File: src/rtl/ram_burst_ctrl_pkg.sv
// ram_burst_ctrl_pkg: shared sizes and FSM encoding for the RAM burst controller.
`default_nettype none

package ram_burst_ctrl_pkg;
  localparam int W  = 32;
  localparam int AW = 14;
  localparam int D  = 16384;

  typedef enum logic [1:0] {
    IDLE  = 2'd0,
    WRITE = 2'd1,
    READ  = 2'd2,
    DRAIN = 2'd3
  } state_t;
endpackage

`default_nettype wire

File: src/rtl/ram_burst_fifo2.sv
// ram_burst_fifo2: two-entry read-data FIFO with synchronous active-low reset.
`default_nettype none

module ram_burst_fifo2 #(
  parameter int W = 32
) (
  input  logic         clk,
  input  logic         reset,
  input  logic         push,
  input  logic [W-1:0] din,
  input  logic         pop,
  output logic [W-1:0] dout,
  output logic [1:0]   count,
  output logic         full,
  output logic         empty
);
  logic [W-1:0] mem [2];
  logic         wp;
  logic         rp;
  logic         do_push;
  logic         do_pop;

  assign full    = (count == 2'd2);
  assign empty   = (count == 2'd0);
  assign do_push = push && !full;
  assign do_pop  = pop && !empty;
  assign dout    = mem[rp];

  always_ff @(posedge clk) begin
    if (do_push) mem[wp] <= din;
  end

  always_ff @(posedge clk) begin
    if (!reset) begin
      wp    <= 1'b0;
      rp    <= 1'b0;
      count <= 2'd0;
    end else begin
      if (do_push) wp <= ~wp;
      if (do_pop)  rp <= ~rp;
      if (do_push && !do_pop)      count <= count + 2'd1;
      else if (do_pop && !do_push) count <= count - 2'd1;
    end
  end
endmodule

`default_nettype wire

File: src/rtl/ram_burst_ctrl.sv
// ram_burst_ctrl: burst read/write controller for a single-port synchronous RAM.
// Optional RAM_BURST_CTRL_ERR_EN rejects bursts that would run past the last word.
`default_nettype none

module ram_burst_ctrl #(
  parameter int W  = ram_burst_ctrl_pkg::W,
  parameter int AW = ram_burst_ctrl_pkg::AW,
  parameter int D  = ram_burst_ctrl_pkg::D
) (
  input  logic          clk,
  input  logic          reset,
  input  logic          cmd_valid,
  output logic          cmd_ready,
  input  logic          cmd_rw,
  input  logic [AW-1:0] cmd_addr,
  input  logic [AW-1:0] cmd_len,
  input  logic          wr_valid,
  output logic          wr_ready,
  input  logic [W-1:0]  wr_data,
  output logic          rd_valid,
  input  logic          rd_ready,
  output logic [W-1:0]  rd_data,
  output logic          busy,
  output logic          done,
  output logic          ram_we,
  output logic [AW-1:0] ram_addr,
  output logic [W-1:0]  ram_din,
  input  logic [W-1:0]  ram_dout
`ifdef RAM_BURST_CTRL_ERR_EN
  ,
  output logic          err
`endif
);
  import ram_burst_ctrl_pkg::*;

  state_t        state, next_state;
  logic [AW-1:0] addr;
  logic [AW:0]   remaining;
  logic          inflight;
  logic          accept, beat, issue, finish, bad_cmd;
  logic          pop, fifo_full, fifo_empty;
  logic [1:0]    fifo_count;
  logic [AW:0]   addr_inc;
  logic [AW-1:0] addr_next;
  logic          last;

  assign addr_inc  = {1'b0, addr} + (AW+1)'(1);
  assign addr_next = (addr_inc == (AW+1)'(D)) ? '0 : addr_inc[AW-1:0];
  assign last      = (remaining == (AW+1)'(1));

`ifdef RAM_BURST_CTRL_ERR_EN
  assign bad_cmd = ({1'b0, cmd_addr} + {1'b0, cmd_len}) > (AW+1)'(D - 1);
`else
  assign bad_cmd = 1'b0;
`endif

  assign cmd_ready = (state == IDLE);
  assign busy      = (state != IDLE);
  // Gated by reset so an aborted burst never writes during the reset cycle.
  assign wr_ready  = (state == WRITE) && reset;
  assign ram_we    = wr_ready && wr_valid;
  assign ram_addr  = addr;
  assign ram_din   = wr_data;
  assign rd_valid  = !fifo_empty;
  assign pop       = rd_valid && rd_ready;

  always_ff @(posedge clk) begin
    if (!reset) state <= IDLE;
    else        state <= next_state;
  end

  always_comb begin
    next_state = state;
    accept     = 1'b0;
    beat       = 1'b0;
    issue      = 1'b0;
    finish     = 1'b0;
    case (state)
      IDLE: begin
        if (cmd_valid) begin
          accept = 1'b1;
          if (!bad_cmd) next_state = cmd_rw ? WRITE : READ;
        end
      end
      WRITE: begin
        if (wr_valid) begin
          beat = 1'b1;
          if (last) begin
            next_state = IDLE;
            finish     = 1'b1;
          end
        end
      end
      READ: begin
        // Equivalent to fifo_count + inflight < 2.
        if (!fifo_full && !(fifo_count == 2'd1 && inflight)) begin
          issue = 1'b1;
          if (last) next_state = DRAIN;
        end
      end
      DRAIN: begin
        if (!inflight && fifo_count == 2'd1 && pop) begin
          next_state = IDLE;
          finish     = 1'b1;
        end
      end
      default: next_state = IDLE;
    endcase
  end

  always_ff @(posedge clk) begin
    if (!reset) begin
      addr      <= '0;
      remaining <= '0;
      inflight  <= 1'b0;
      done      <= 1'b0;
    end else begin
      done     <= finish || (accept && bad_cmd);
      inflight <= issue;
      if (accept) begin
        addr      <= cmd_addr;
        remaining <= {1'b0, cmd_len} + (AW+1)'(1);
      end else if (beat || issue) begin
        addr      <= addr_next;
        remaining <= remaining - (AW+1)'(1);
      end
    end
  end

`ifdef RAM_BURST_CTRL_ERR_EN
  always_ff @(posedge clk) begin
    if (!reset) err <= 1'b0;
    else        err <= accept && bad_cmd;
  end
`endif

  ram_burst_fifo2 #(.W(W)) u_fifo (
    .clk   (clk),
    .reset (reset),
    .push  (inflight),
    .din   (ram_dout),
    .pop   (pop),
    .dout  (rd_data),
    .count (fifo_count),
    .full  (fifo_full),
    .empty (fifo_empty)
  );
endmodule

`default_nettype wire

File: config.mk
export PLATFORM = asap7
export DESIGN_NAME = ram_burst_ctrl
export DESIGN_NICKNAME = d
export VERILOG_FILES = /design/src/rtl/ram_burst_ctrl_pkg.sv /design/src/rtl/ram_burst_fifo2.sv /design/src/rtl/ram_burst_ctrl.sv
export SDC_FILE = /design/constraint.sdc
export NUM_CORES = 1
export LEC_CHECK = 0
export ABC_AREA = 1
export ABC_CLOCK_PERIOD_IN_PS = 480
export BUFFER_PORTS_ARGS = -buffer_cell BUFx2_ASAP7_75t_R
export CAP_MARGIN = 30
export CORE_MARGIN = 2
export CORE_UTILIZATION = 55
export CORNER = BC
export DETAILED_ROUTE_END_ITERATION = 10
export GPL_TIMING_DRIVEN = 0
export PLACE_DENSITY_LB_ADDON = 0.12
export SYNTH_ARGS = -nofsm -noshare
export SYNTH_HDL_FRONTEND = slang
export SYNTH_SLANG_ARGS = --single-unit
File: constraint.sdc
# times in ps, capacitances in fF
create_clock -name clk -period 480 [get_ports clk]
set_input_delay 48 -clock clk [delete_from_list [all_inputs] [get_ports clk]]
set_output_delay 48 -clock clk [all_outputs]
set_load 1 [all_outputs]
; ---- Yosys cells after proc, flatten, opt, wreduce, memory -nomap -nowiden
; Memories as Yosys holds them, arrays and structs flattened. A register that Yosys moved wholly into a read port is not among the register bits.
; Cells that the tools add are included.
[word_totals]
regBits = 37
ram_bits = 64
input_bits = 98
out_inout_bits = 84
word_cells = 82
memories = 1
[classes]
add_sub_neg = 5
eq_ne = 13
mux = 29
n_bitwise = 2
n_reduce_logical = 24
[mem_list]
columns = memory, words, word_bits, read_ports, rd_clocked_by_memory_dff, wr, line_no
row1 = u_fifo.mem, 2, 32, 1, 1, 1, ram_burst_fifo2.sv:17  ; logic [W-1:0] mem [2];
[ops]
columns = cell, n
row1 = 14-bit 2-to-1 mux, 3
row2 = "14-bit by 1-bit adder with 15-bit output, second input constant", 2
row3 = 15-bit 2-to-1 mux, 2
row4 = 2-bit 2-to-1 mux, 9
row5 = "15-bit by 1-bit equality test with 1-bit output, second input constant", 1
row6 = "15-bit equality test, second input constant", 1
row7 = "15-bit by 1-bit subtractor with 15-bit output, second input constant", 1
row8 = 1-bit 2-to-1 mux, 13
row9 = "2-bit != test, second input constant", 6
row10 = 1-bit logical AND, 11
row11 = 2-bit case mux with 4 select lines, 1
row12 = "2-bit equality test, second input constant", 3
row13 = 1-bit zero test, 6
row14 = 6-bit AND reduction, 1
row15 = 2-bit nonzero test, 3
row16 = "2-bit by 1-bit equality test with 1-bit output, second input constant", 2
row17 = 2-bit zero test, 2
row18 = "2-bit by 1-bit adder with 2-bit output, second input constant", 1
row19 = 1-bit inverter, 2
row20 = 1-bit case mux with 2 select lines, 1
row21 = "2-bit by 1-bit subtractor with 2-bit output, second input constant", 1
row22 = 1-bit logical OR, 1

; ---- Longest topological paths before layout
; Gate-level depths: netlist of run 1.
[depth]
word_depth = 9
mapped_depth = 10
mapped_depth_nobuf = 9

; ---- By module
; Synthesis of run 1 repeated with hierarchy kept, for this count alone.
[hier_totals]
cells_unflattened = 719
area_unflattened_um2 = 87.188
[by_module_without_submodules]
columns = module, instances, cells_per_inst, area_each_um2, seq_area_each_um2
row1 = ram_burst_fifo2, 1, 342, 44.761, 20.120
row2 = ram_burst_ctrl, 1, 377, 42.428, 9.623

; ---- Worst setup path after synthesis of run 1
; No wires, ideal clock.
[synth_timing]
path_kind = register -> register
startpoint = reg remaining[0]
endpoint = reg remaining[14]
setup_ps = 13.9
t_arrival_ps = 184.8
required_time_ps = 466.1
slack_ps = 281.4
stages_incl_launch_ff = 10
path_buffers = 0
period_less_slack_ps = 198.6
path_cell_list = DFFHQNx1 NAND2x1 NOR2x1 NAND2x1 NOR2x1 NAND2x1 NOR2x1 OAI21x1 NAND2x1 AOI21x1
[synth_between]
elab_chain_cells = 3
[synth_lines]
columns = item, line_no
row1 = from (decl), ram_burst_ctrl.sv:38  ; logic [AW:0] remaining;
row2 = from (signal assigned), ram_burst_ctrl.sv:122  ; remaining <= {1'b0, cmd_len} + (AW+1)'(1);
row3 = from (signal assigned), ram_burst_ctrl.sv:125  ; remaining <= remaining - (AW+1)'(1);
row4 = 15-bit by 1-bit subtractor with 15-bit output, ram_burst_ctrl.sv:125
row5 = 15-bit 2-to-1 mux, ram_burst_ctrl.sv:123  ; end else if (beat || issue) begin
row6 = 15-bit 2-to-1 mux, ram_burst_ctrl.sv:120  ; if (accept) begin
; Every way passes these cells. The select of a mux whose other input is x is not followed.
; A chain may end at the register's enable or synchronous reset.

==> metrics.yaml, run 1 <==
sta:
  hold_slack_ps: 10.3
  hold_viol: 0
  tightest_slew_ps: 63.2
  setup_violations: 0
  tns_ps: 0
  rsz0062_at_grt: "false"
  fin_skew_ps: 3.33
  period_share: 0.502
  slew_headroom: 0.802
  period_needed_ps: 241
  maxSlewViolCount: 0
  max_clock_freq_ghz: 4.15
cells_and_area:
  fillers: 816
  stdcell_count: 956
  fin_nets: 961
  mostFrequentLayoutCells: "BUFx2, NOR2x1, AO21x1"
  postLayoutCellArea_um2: 98.5
  final_common_cell: "BUFx2"
  drive_above_1_share: 0.321
  syn_to_final_growth_pct: 18.5
  diodes: 0
placed_design:
  gp_congestion: 0.545
  dp.cells: 940
  port_buffers: 148
  dpl.hpwl_mm: 1.52
  place_area_um2: 96.5
setup_path:
  critical_path.max_stage_delay_ps: 38
  required_ps: 432
  worst_path_max_delay_cell: "DFFHQNx1"
  crit_chain: "BUFx2 > BUFx2 > NOR2x1 > AO21x1 > BUFx2"
  crit_path_start_kind: "flop"
  cp_common_cell: "BUFx2"
  end_kind: "primary output"
  crit_arrival_ps: 193
  critPathMaxFanout: 10
  setup.worst_path.class: "flop to primary output"
detailed_routing:
  wl_m2_um: 688
  dr.first_iter.drc_count: 76
  vias_per_cell: 6.53
  wl_per_cell_um: 1.97
  wl_m3_um: 869
  dr.pass1.iters: 4
  totalWireLength_mm: 1.89
  drc_errors: 0
  final_antenna_net_count: 0
  via_count: 6247
  wl_m4_um: 206
power_and_ir_drop:
  irDropWorstVdd_uv: 3210
  leakagePower_uw: 0.0580
  p_per_area_mw_per_mm2: 14500
global_routing:
  overflow: 0
  grtUsageTotal: 0.0853
  grt_pass1_wl_mm: 2.96
  grt_pass1_vias: 6063
  grt_max_degree: 17
cts:
  h-tree-depth: 3
  postCtsSetupBuffers: 0
  path_clk_slew_ps: 22
  clock_latency_ps: 50
  numCtsBuffers: 9
  cts_tree: "done"
  cts_sinks: 102
  cts-root-buf: "BUFx4"
  cts_buffer_depth: 2
  cts_resized: 0
  hold_buffers: 0
die:
  dieHeight_um: 16.3
  die_w_um: 16.3
  start_util: 0.573
  core_area_um2: 145
  io_pins: 182
  core.rowCount: 44
  die_area_um2: 265
synth:
  synth_cell_types: 26
  synth_area_um2: 83.1
  synth-seq-area-share: 0.358
  synth_area_per_cell_um2: 0.118
  syn-num-nets: 802
  async_flop_share: 0
  synthCells: 704
  synth_seq_cells: 102
  ys.flop_type: "DFFHQNx1"
  synth_warnings: 1
outcome:
  status: "complete, no violations"
hold_path:
  hold_class: "primary input to flop"
job:
  maxCapViolCount: 0
==> state kept, by name (all words and copies together), names as in the netlist, named ones only <==
signal and count:
done 1, inflight 1, ram_addr 14, remaining 15, state 2, u_fifo.count 2
u_fifo.mem 64, u_fifo.rp 1, u_fifo.wp 1
==> per-layer routing <==
layer	GRT usage	up-vias	part of all wire
M7	0	-	0
M6	0	0	0
M5	0.0374	0	0.065
M4	0.0347	104	0.11
M3	0.170	382	0.46
M2	0.174	3221	0.36
M1	-	2540	-
==> worst max-delay path, delay by kind of cell, from the launching register on <==
family	cells	cell delay, ps
buf+inv	3	73
simple gates	1	12
flops	1	38
compound gates	1	17
==> cells by family (layout without fill, tap and decap cells) <==
group	count (synthesis)	after routing	share of synthesized area
buffers and inverters	153	317	0.107
DFF	102	102	0.358
xor gates and xnor gates	18	18	0.0347
AOI/OAI and AO/OA	203	203	0.250
and+or+nand+nor	228	228	0.250
==> cells in the mapped netlist, drive strengths merged (5+ instances only) <==
| library cell | count | area, um2 |
|---|---|---|
| INV | 84 | 3.69 |
| AO21 | 120 | 10.5 |
| NOR2 | 132 | 11.6 |
| OA21 | 12 | 1.22 |
| AND2 | 12 | 1.05 |
| OAI21 | 15 | 1.75 |
| XNOR2 | 6 | 0.962 |
| AOI22 | 12 | 1.75 |
| DFFHQN | 102 | 29.7 |
| AND4 | 5 | 0.510 |
| AND3 | 15 | 1.31 |
| AOI21 | 38 | 4.43 |
| XOR2 | 12 | 1.92 |
| BUF | 69 | 5.22 |
| NAND3 | 8 | 1.28 |
| NAND2 | 53 | 4.64 |
==> path summary, 6_finish.rpt <==
check	startpoint	end	slack, ps	cells past startpoint
max	flop	rd_data[8]	239	5
min	cmd_addr[8]	ram_addr[8]	10	3
max reg2reg	remaining[1]	remaining[14]	262	9
min reg2reg	ram_addr[0]	ram_addr[0]	48	1
==> report_power, final <==
group	total [uW]	switching [uW]	internal [uW]
registers	596	84.1	512
clock network	209	111	98.6
logic	622	305	318
==> metrics by stage <==
stage / utilization / total power (uW) / setup slack (ps)
floorplan: - / 1090 / 281
global placement: 0.665 / 1230 / 259
detailed placement: 0.665 / 1240 / 257
CTS: 0.680 / 1430 / 238
global route: 0.680 / 1480 / 231
finish: 0.680 / 1430 / 239
==> layout make-up <==
type | instances | area, um2 | area share
Clock inverter | 3 | 0.262 | 0.00266
Sequential cell | 102 | 29.7 | 0.302
Inverter | 84 | 3.69 | 0.0374
Clock buffer | 13 | 1.78 | 0.0181
Timing Repair Buffer | 148 | 10.8 | 0.110
Buffer | 69 | 5.22 | 0.0530
Tap cell | 88 | 2.57 | 0.0260
Multi-Input combinational cell | 449 | 44.5 | 0.451
(Power assumes the default switching activity.)
==> inputs of run 2 (changes only) <==
--- a/config.mk
+++ b/config.mk
@@ -5,12 +5,12 @@
 export SDC_FILE = /design/constraint.sdc
 export NUM_CORES = 1
 export LEC_CHECK = 0
-export ABC_AREA = 1
-export ABC_CLOCK_PERIOD_IN_PS = 480
+export ABC_AREA = 0
+export ABC_CLOCK_PERIOD_IN_PS = 240
 export BUFFER_PORTS_ARGS = -buffer_cell BUFx2_ASAP7_75t_R
 export CAP_MARGIN = 30
 export CORE_MARGIN = 2
-export CORE_UTILIZATION = 55
+export CORE_UTILIZATION = 53
 export CORNER = BC
 export DETAILED_ROUTE_END_ITERATION = 10
 export GPL_TIMING_DRIVEN = 0
==> constraint.sdc (replaced) <==
# times in ps, capacitances in fF
create_clock -name clk -period 240 [get_ports clk]
set_input_delay 24 -clock clk [delete_from_list [all_inputs] [get_ports clk]]
set_output_delay 24 -clock clk [all_outputs]
set_load 1 [all_outputs]
==> metrics.yaml, run 2 <==
die:
  start_util: 0.545  # was 0.573
  io_pins: 182  # unchanged
  dieHeight_um: 16.1  # was 16.3 um
  core_area_um2: 143  # was 145 um2
  die_w_um: 16.1  # was 16.3 um
  core.rowCount: 44  # unchanged
  die_area_um2: 260  # was 265 um2
global_routing:
  grt_pass1_wl_mm: 3.04  # was 2.96 mm
  grt_max_degree: 18  # was 17
  overflow: 0  # unchanged
  grt_pass1_vias: 6261  # was 6,063
  grtUsageTotal: 0.0889  # was 0.0853
sta:
  period_needed_ps: 219
  slew_headroom: 0.845  # was 0.802
  tightest_slew_ps: 49.7  # was 63.2 ps
  max_clock_freq_ghz: 4.57
  maxSlewViolCount: 0  # unchanged
  rsz0062_at_grt: "false"  # unchanged
  hold_viol: 0  # unchanged
  period_share: 0.912
  layout_setup_ws_ps: 21.0  # was 239 ps
  fin_skew_ps: 4.33  # was 3.33 ps
  tns_ps: 0  # unchanged
  setup_violations: 0  # unchanged
power_and_ir_drop:
  p_per_area_mw_per_mm2: 33300  # was 14,500 mW/mm2
  irDropWorstVdd_uv: 7420  # was 3210 uV
  leakagePower_uw: 0.0625  # was 0.0580 uW
cts:
  hold_buffers: 75  # was 0
  cts_buffer_depth: 2  # unchanged
  cts-root-buf: "BUFx4"  # unchanged
  postCtsSetupBuffers: 0  # unchanged
  cts_resized: 0  # unchanged
  path_clk_slew_ps: 24  # was 22 ps
  numCtsBuffers: 9  # unchanged
  h-tree-depth: 3  # unchanged
  cts_sinks: 102  # unchanged
  cts_tree: "done"  # unchanged
  clock_latency_ps: 51  # was 50 ps
setup_path:
  required_ps: 216  # was 432 ps
  critical_path.max_stage_delay_ps: 36  # was 38 ps
  rrSetupSlack_ps: 28  # was 262 ps
  setup.worst_path.class: "flop to primary output"  # unchanged
  end_kind: "primary output"  # unchanged
  timing.rr.end: "remaining[5]"  # was remaining[14]
  crit_buf_inv: 3  # unchanged
  cp_common_cell: "BUFx2"  # unchanged
  crit_path_start_kind: "flop"  # unchanged
  critPathMaxFanout: 10  # unchanged
  worst_path_max_delay_cell: "DFFHQNx1"  # unchanged
  crit_chain: "BUFx2 > BUFx2 > NAND2x1 > OA21x2 > BUFx2"  # was BUFx2 > BUFx2 > NOR2x1 > AO21x1 > BUFx2
  reg2reg_depth: 6  # was 9
  crit_arrival_ps: 195  # was 193 ps
  critPathTopFamily: "buffers and inverters"  # unchanged
  r2r-start: "u_fifo.count[1]"  # was remaining[1]
outcome:
  status: "complete, no violations"  # unchanged
synth:
  synth_seq_cells: 102  # unchanged
  synth_cell_types: 37  # was 26
  ys.flop_type: "DFFHQNx1"  # unchanged
  synth_warnings: 1  # unchanged
  async_flop_share: 0  # unchanged
  synth-seq-area-share: 0.381  # was 0.358
  synth_area_per_cell_um2: 0.123  # was 0.118 um2
  syn-num-nets: 733  # was 802
  synth_top_area_share: 0.381  # was 0.358
  synth_area_leaders: "DFFHQNx1, AO21x1, OA21x2"  # was DFFHQNx1, NOR2x1, AO21x1
  synth_most_common_cell: "DFFHQNx1"  # was NOR2x1
  synthCells: 635  # was 704
  yosys-top-cells-count: "DFFHQNx1, AO21x1, OA21x2"  # was NOR2x1, AO21x1, DFFHQNx1
  synth_area_um2: 78.0  # was 83.1 um2
  yosys.area.top_type: "DFFHQNx1"  # unchanged
cells_and_area:
  largest_reg_flops: 64  # unchanged
  largest_register: "u_fifo.mem"  # unchanged
  final_common_cell: "BUFx2"  # unchanged
  drive_above_1_share: 0.535  # was 0.321
  seq_area_um2: 29.7  # unchanged
  multiInputGateArea_um2: 40.5  # was 44.5 um2
  fillers: 778  # was 816
  mostFrequentLayoutCells: "BUFx2, DFFHQNx1, AO21x1"  # was BUFx2, NOR2x1, AO21x1
  diodes: 0  # unchanged
  syn_to_final_growth_pct: 26.5  # was 18.5%
  postLayoutCellArea_um2: 98.6  # was 98.5 um2
  fin_nets: 966  # was 961
detailed_routing:
  final_antenna_net_count: 0  # unchanged
  wl_m4_um: 200  # was 206 um
  drc_errors: 0  # unchanged
  dr.max_layer_used: "M5"  # unchanged
  via_count: 6478  # was 6,247
  vias_per_cell: 6.74  # was 6.53
  wl_m3_um: 978  # was 869 um
  dr.pass1.iters: 4  # unchanged
  wl_per_cell_um: 2.05  # was 1.97 um
  totalWireLength_mm: 1.97  # was 1.89 mm
  wl_m2_um: 655  # was 688 um
  dr.first_iter.drc_count: 106  # was 76
placed_design:
  port_buffers: 147  # was 148
  dp_slack_ps: 25.9  # was 257 ps
  place_area_um2: 91.3  # was 96.5 um2
  gp_congestion: 0.559  # was 0.545
  dpl.hpwl_mm: 1.51  # was 1.52 mm
hold_path:
  holdPathEnd: "remaining[11]"  # was ram_addr[8]
  worstHoldStart: "cmd_len[11]"  # was cmd_addr[8]
  min_path_cells: 3  # unchanged
  hold_class: "primary input to flop"  # unchanged
job:
  maxCapViolCount: 0  # unchanged
==> run 2: cell types whose count changed after synthesis, sizes merged, moves of 8 or more <==
| cell | delta |
|---|---|
| AND2 | +38 |
| AO21 | -40 |
| AO32 | +11 |
| AOI21 | -31 |
| AOI22 | -12 |
| INV | -21 |
| NAND3 | -8 |
| NOR2 | -87 |
| OA21 | +53 |
| OA211 | +14 |
| OAI21 | -11 |
| OR2 | +8 |
| OR3 | +10 |
| XNOR2 | +8 |
==> run 2: final cells by class <==
type,count,area share
multi-input combinational,404,0.411
sequential,102,0.302
timing repair buffer,222,0.164
buffer,66,0.0503
inverter,63,0.0281
tap,88,0.0260
clock buffer,11,0.0124
clock inverter,5,0.00709
==> run 2: worst max-delay path by stage <==
stage / endpoint / depth (start not counted) / start / slack (ps)
after floorplan: ram_addr[13] / 6 / ram_addr[2] / 41
after global routing: rd_data[22] / 5 / flop / 15
after CTS: rd_data[21] / 5 / flop / 22
final: rd_data[22] / 5 / flop / 21
after global placement: remaining[5] / 6 / u_fifo.count[1] / 28
after detailed placement: remaining[5] / 6 / u_fifo.count[1] / 26
==> run 2: kinds of logic (layout without fill, tap and decap cells) <==
family,Yosys count,count (layout),synth area share
flip-flops,102,102,0.381
AND/OR/NAND/NOR,194,194,0.230
XOR/XNOR,22,22,0.0462
buffers and inverters,129,367,0.0991
AO/OA/AOI/OAI,188,188,0.243
==> run 2: per-layer routing <==
| metal | vias to the layer above | track usage |
|---|---|---|
| M1 | 2541 | - |
| M2 | 3331 | 0.167 |
| M3 | 475 | 0.190 |
| M4 | 131 | 0.0325 |
| M5 | 0 | 0.0414 |
| M6 | 0 | 0 |
| M7 | - | 0 |
==> run 2: report_power, final <==
part,switching (uW),internal [uW]
Combinational,729,893
Clock,235,141
Sequential,185,1100
Total,1150,2130
==> run 2: stage by stage <==
stage	cells	power (uW)	hold WS, ps	utilization
CTS	961	3290	1.48	0.690
global route	961	3390	1.20	0.690
floorplan	635	2560	27.6	-
global placement	870	2880	40.6	0.638
detailed placement	870	2910	40.8	0.638
finish	961	3280	2.28	0.690
==> run 2: worst min-delay path, stage by stage <==
cell and delay, ps:
BUFx2 12, XOR2x2 17, AOI211x1 12
==> inputs of run 3 (changes only) <==
--- a/config.mk
+++ b/config.mk
@@ -10,7 +10,7 @@
 export BUFFER_PORTS_ARGS = -buffer_cell BUFx2_ASAP7_75t_R
 export CAP_MARGIN = 30
 export CORE_MARGIN = 2
-export CORE_UTILIZATION = 53
+export CORE_UTILIZATION = 43
 export CORNER = BC
 export DETAILED_ROUTE_END_ITERATION = 10
 export GPL_TIMING_DRIVEN = 0
==> metrics.yaml, run 3 (synthesized netlist as in run 2, its figures left out) <==
outcome:
  status: "complete, no violations"  # unchanged
die:
  dieHeight_um: 17.5  # was 16.1 um
  die_w_um: 17.5  # was 16.1 um
  core.rowCount: 49  # was 44
  die_area_um2: 305  # was 260 um2
  core_area_um2: 177  # was 143 um2
  io_pins: 182  # unchanged
  start_util: 0.440  # was 0.545
placed_design:
  dp_slack_ps: 26.4  # was 25.9 ps
  dpl.hpwl_mm: 1.54  # was 1.51 mm
  dp.cells: 880  # was 870
  gp_congestion: 0.547  # was 0.559
  port_buffers: 147  # unchanged
detailed_routing:
  final_antenna_net_count: 0  # unchanged
  wl_m3_um: 958  # was 978 um
  dr.pass1.iters: 3  # was 4
  wl_per_cell_um: 2.07  # was 2.05 um
  dr.first_iter.drc_count: 138  # was 106
  wl_m2_um: 736  # was 655 um
  drc_errors: 0  # unchanged
  wl_m4_um: 182  # was 200 um
  totalWireLength_mm: 2.01  # was 1.97 mm
  vias_per_cell: 6.47  # was 6.74
  via_count: 6278  # was 6,478
sta:
  slew_headroom: 0.843  # was 0.845
  layout_setup_ws_ps: 24.4  # was 21.0 ps
  hold_viol: 0  # unchanged
  rsz0062_at_grt: "false"  # unchanged
  period_needed_ps: 216  # was 219 ps
  max_clock_freq_ghz: 4.64  # was 4.57 GHz
  setup_violations: 0  # unchanged
  period_share: 0.898  # was 0.912
  tightest_slew_ps: 50.3  # was 49.7 ps
  maxSlewViolCount: 0  # unchanged
  tns_ps: 0  # unchanged
  fin_skew_ps: 4.15  # was 4.33 ps
power_and_ir_drop:
  comb_power_share: 0.497  # was 0.494
  p_per_area_mw_per_mm2: 33100  # was 33,300 mW/mm2
  p_seq_frac: 0.393  # was 0.392
  switchingPower_uw: 1140  # was 1150 uW
  clkPwrFrac: 0.110  # was 0.115
  irDropWorstVdd_uv: 7410  # was 7420 uV
  switching_share: 0.348  # was 0.350
  internal-power_uw: 2130  # about the same
  leakagePower_uw: 0.0623  # was 0.0625 uW
cts:
  cts_tree: "done"  # unchanged
  hold_buffers: 75  # unchanged
  clock_latency_ps: 51  # about the same
  path_clk_slew_ps: 23  # was 24 ps
  cts_buffer_depth: 2  # unchanged
  cts-root-buf: "BUFx4"  # unchanged
  numCtsBuffers: 9  # unchanged
  h-tree-depth: 3  # unchanged
  cts_sinks: 102  # unchanged
  postCtsSetupBuffers: 0  # unchanged
  cts_resized: 0  # unchanged
setup_path:
  required_ps: 216  # about the same
  cp_common_cell: "BUFx2"  # unchanged
  worst_path_max_delay_cell: "DFFHQNx1"  # unchanged
  setup.worst_path.class: "flop to primary output"  # unchanged
  critPathMaxFanout: 10  # unchanged
  crit_path_start_kind: "flop"  # unchanged
  r2r-start: "u_fifo.count[1]"  # unchanged
  critical_path.max_stage_delay_ps: 36  # about the same
  crit_arrival_ps: 192  # was 195 ps
  reg2reg_depth: 6  # unchanged
  timing.rr.end: "remaining[5]"  # unchanged
  crit_buf_inv: 3  # unchanged
  cp_num_cells: 5  # unchanged
  end_kind: "primary output"  # unchanged
  crit_chain: "BUFx2 > BUFx2 > NAND2x1 > OA21x2 > BUFx2"  # unchanged
  critPathTopFamily: "buffers and inverters"  # unchanged
  rrSetupSlack_ps: 31  # was 28 ps
cells_and_area:
  fillers: 987  # was 778
  mostFrequentLayoutCells: "BUFx2, DFFHQNx1, AO21x1"  # unchanged
  multiInputGateArea_um2: 40.5  # unchanged
  stdcell_count: 970  # was 961
  final_common_cell: "BUFx2"  # unchanged
  diodes: 0  # unchanged
  seq_area_um2: 29.7  # unchanged
  largest_reg_flops: 64  # unchanged
  drive_above_1_share: 0.534  # was 0.535
  fin_nets: 966  # unchanged
  syn_to_final_growth_pct: 26.7  # was 26.5%
  largest_register: "u_fifo.mem"  # unchanged
global_routing:
  overflow: 0  # unchanged
  grt_pass1_wl_mm: 3.08  # was 3.04 mm
  grtUsageTotal: 0.0780  # was 0.0889
  grt_pass1_vias: 6155  # was 6,261
  grt_max_degree: 17  # was 18
hold_path:
  worstHoldStart: "cmd_len[11]"  # unchanged
  hold_class: "primary input to flop"  # unchanged
  holdPathEnd: "remaining[11]"  # unchanged
  min_path_cells: 3  # unchanged
job:
  maxCapViolCount: 0  # unchanged
==> run 3: cell types whose count changed in the layout (fill, tap and decap cells not counted) <==
cell and change:
INVx3 +1, INVx5 -2
==> run 3: metal layers <==
| metal | vias to the layer above | GRT usage | share of wire |
|---|---|---|---|
| M1 | 2541 | - | - |
| M2 | 3208 | 0.157 | 0.37 |
| M3 | 399 | 0.161 | 0.48 |
| M4 | 126 | 0.0274 | 0.091 |
| M5 | 4 | 0.0335 | 0.063 |
| M6 | 0 | 0 | 0 |
| M7 | - | 0 | 0 |
==> run 3: worst max-delay path by stage <==
stage	end	start	slack, ps
floorplan	ram_addr[13]	ram_addr[2]	41
global placement	remaining[5]	u_fifo.count[1]	28
detailed placement	remaining[5]	u_fifo.count[1]	26
CTS	rd_data[22]	flop	22
global route	rd_data[14]	flop	15
finish	rd_data[29]	flop	24
==> run 3: power groups by stage <==
stage          sequential, uW  combinational (uW)  clock (uW)
3_5_place_dp             1310                1600           0
3_3_place_gp             1310                1590           0
4_1_cts                  1280                1630         364
2_1_floorplan            1300                1270           0
6_report                 1280                1620         359
5_1_grt                  1300                1700         382
==> run 3: final cells by class <==
| class | count | share of cell area |
|---|---|---|
| Clock buffer | 11 | 0.0124 |
| Multi-Input combinational cell | 404 | 0.410 |
| Tap cell | 98 | 0.0289 |
| Inverter | 63 | 0.0280 |
| Timing Repair Buffer | 222 | 0.164 |
| Buffer | 66 | 0.0502 |
| Clock inverter | 4 | 0.00575 |
| Sequential cell | 102 | 0.301 |
==> run 3: tightest hold or removal path, cell delays in order <==
cell	delay, ps
BUFx2	13
XOR2x2	17
AOI211x1	12
==> run 3: through the flow <==
step	power, uW	util	cell area, um2	hold slack [ps]
final	3270	0.558	98.8	1.72
after global routing	3380	0.558	98.8	0.230
after CTS	3280	0.558	98.8	0.994
after detailed placement	2910	0.517	91.5	40.8
after global placement	2900	0.517	91.5	40.7
after floorplan	2560	-	78.0	27.6
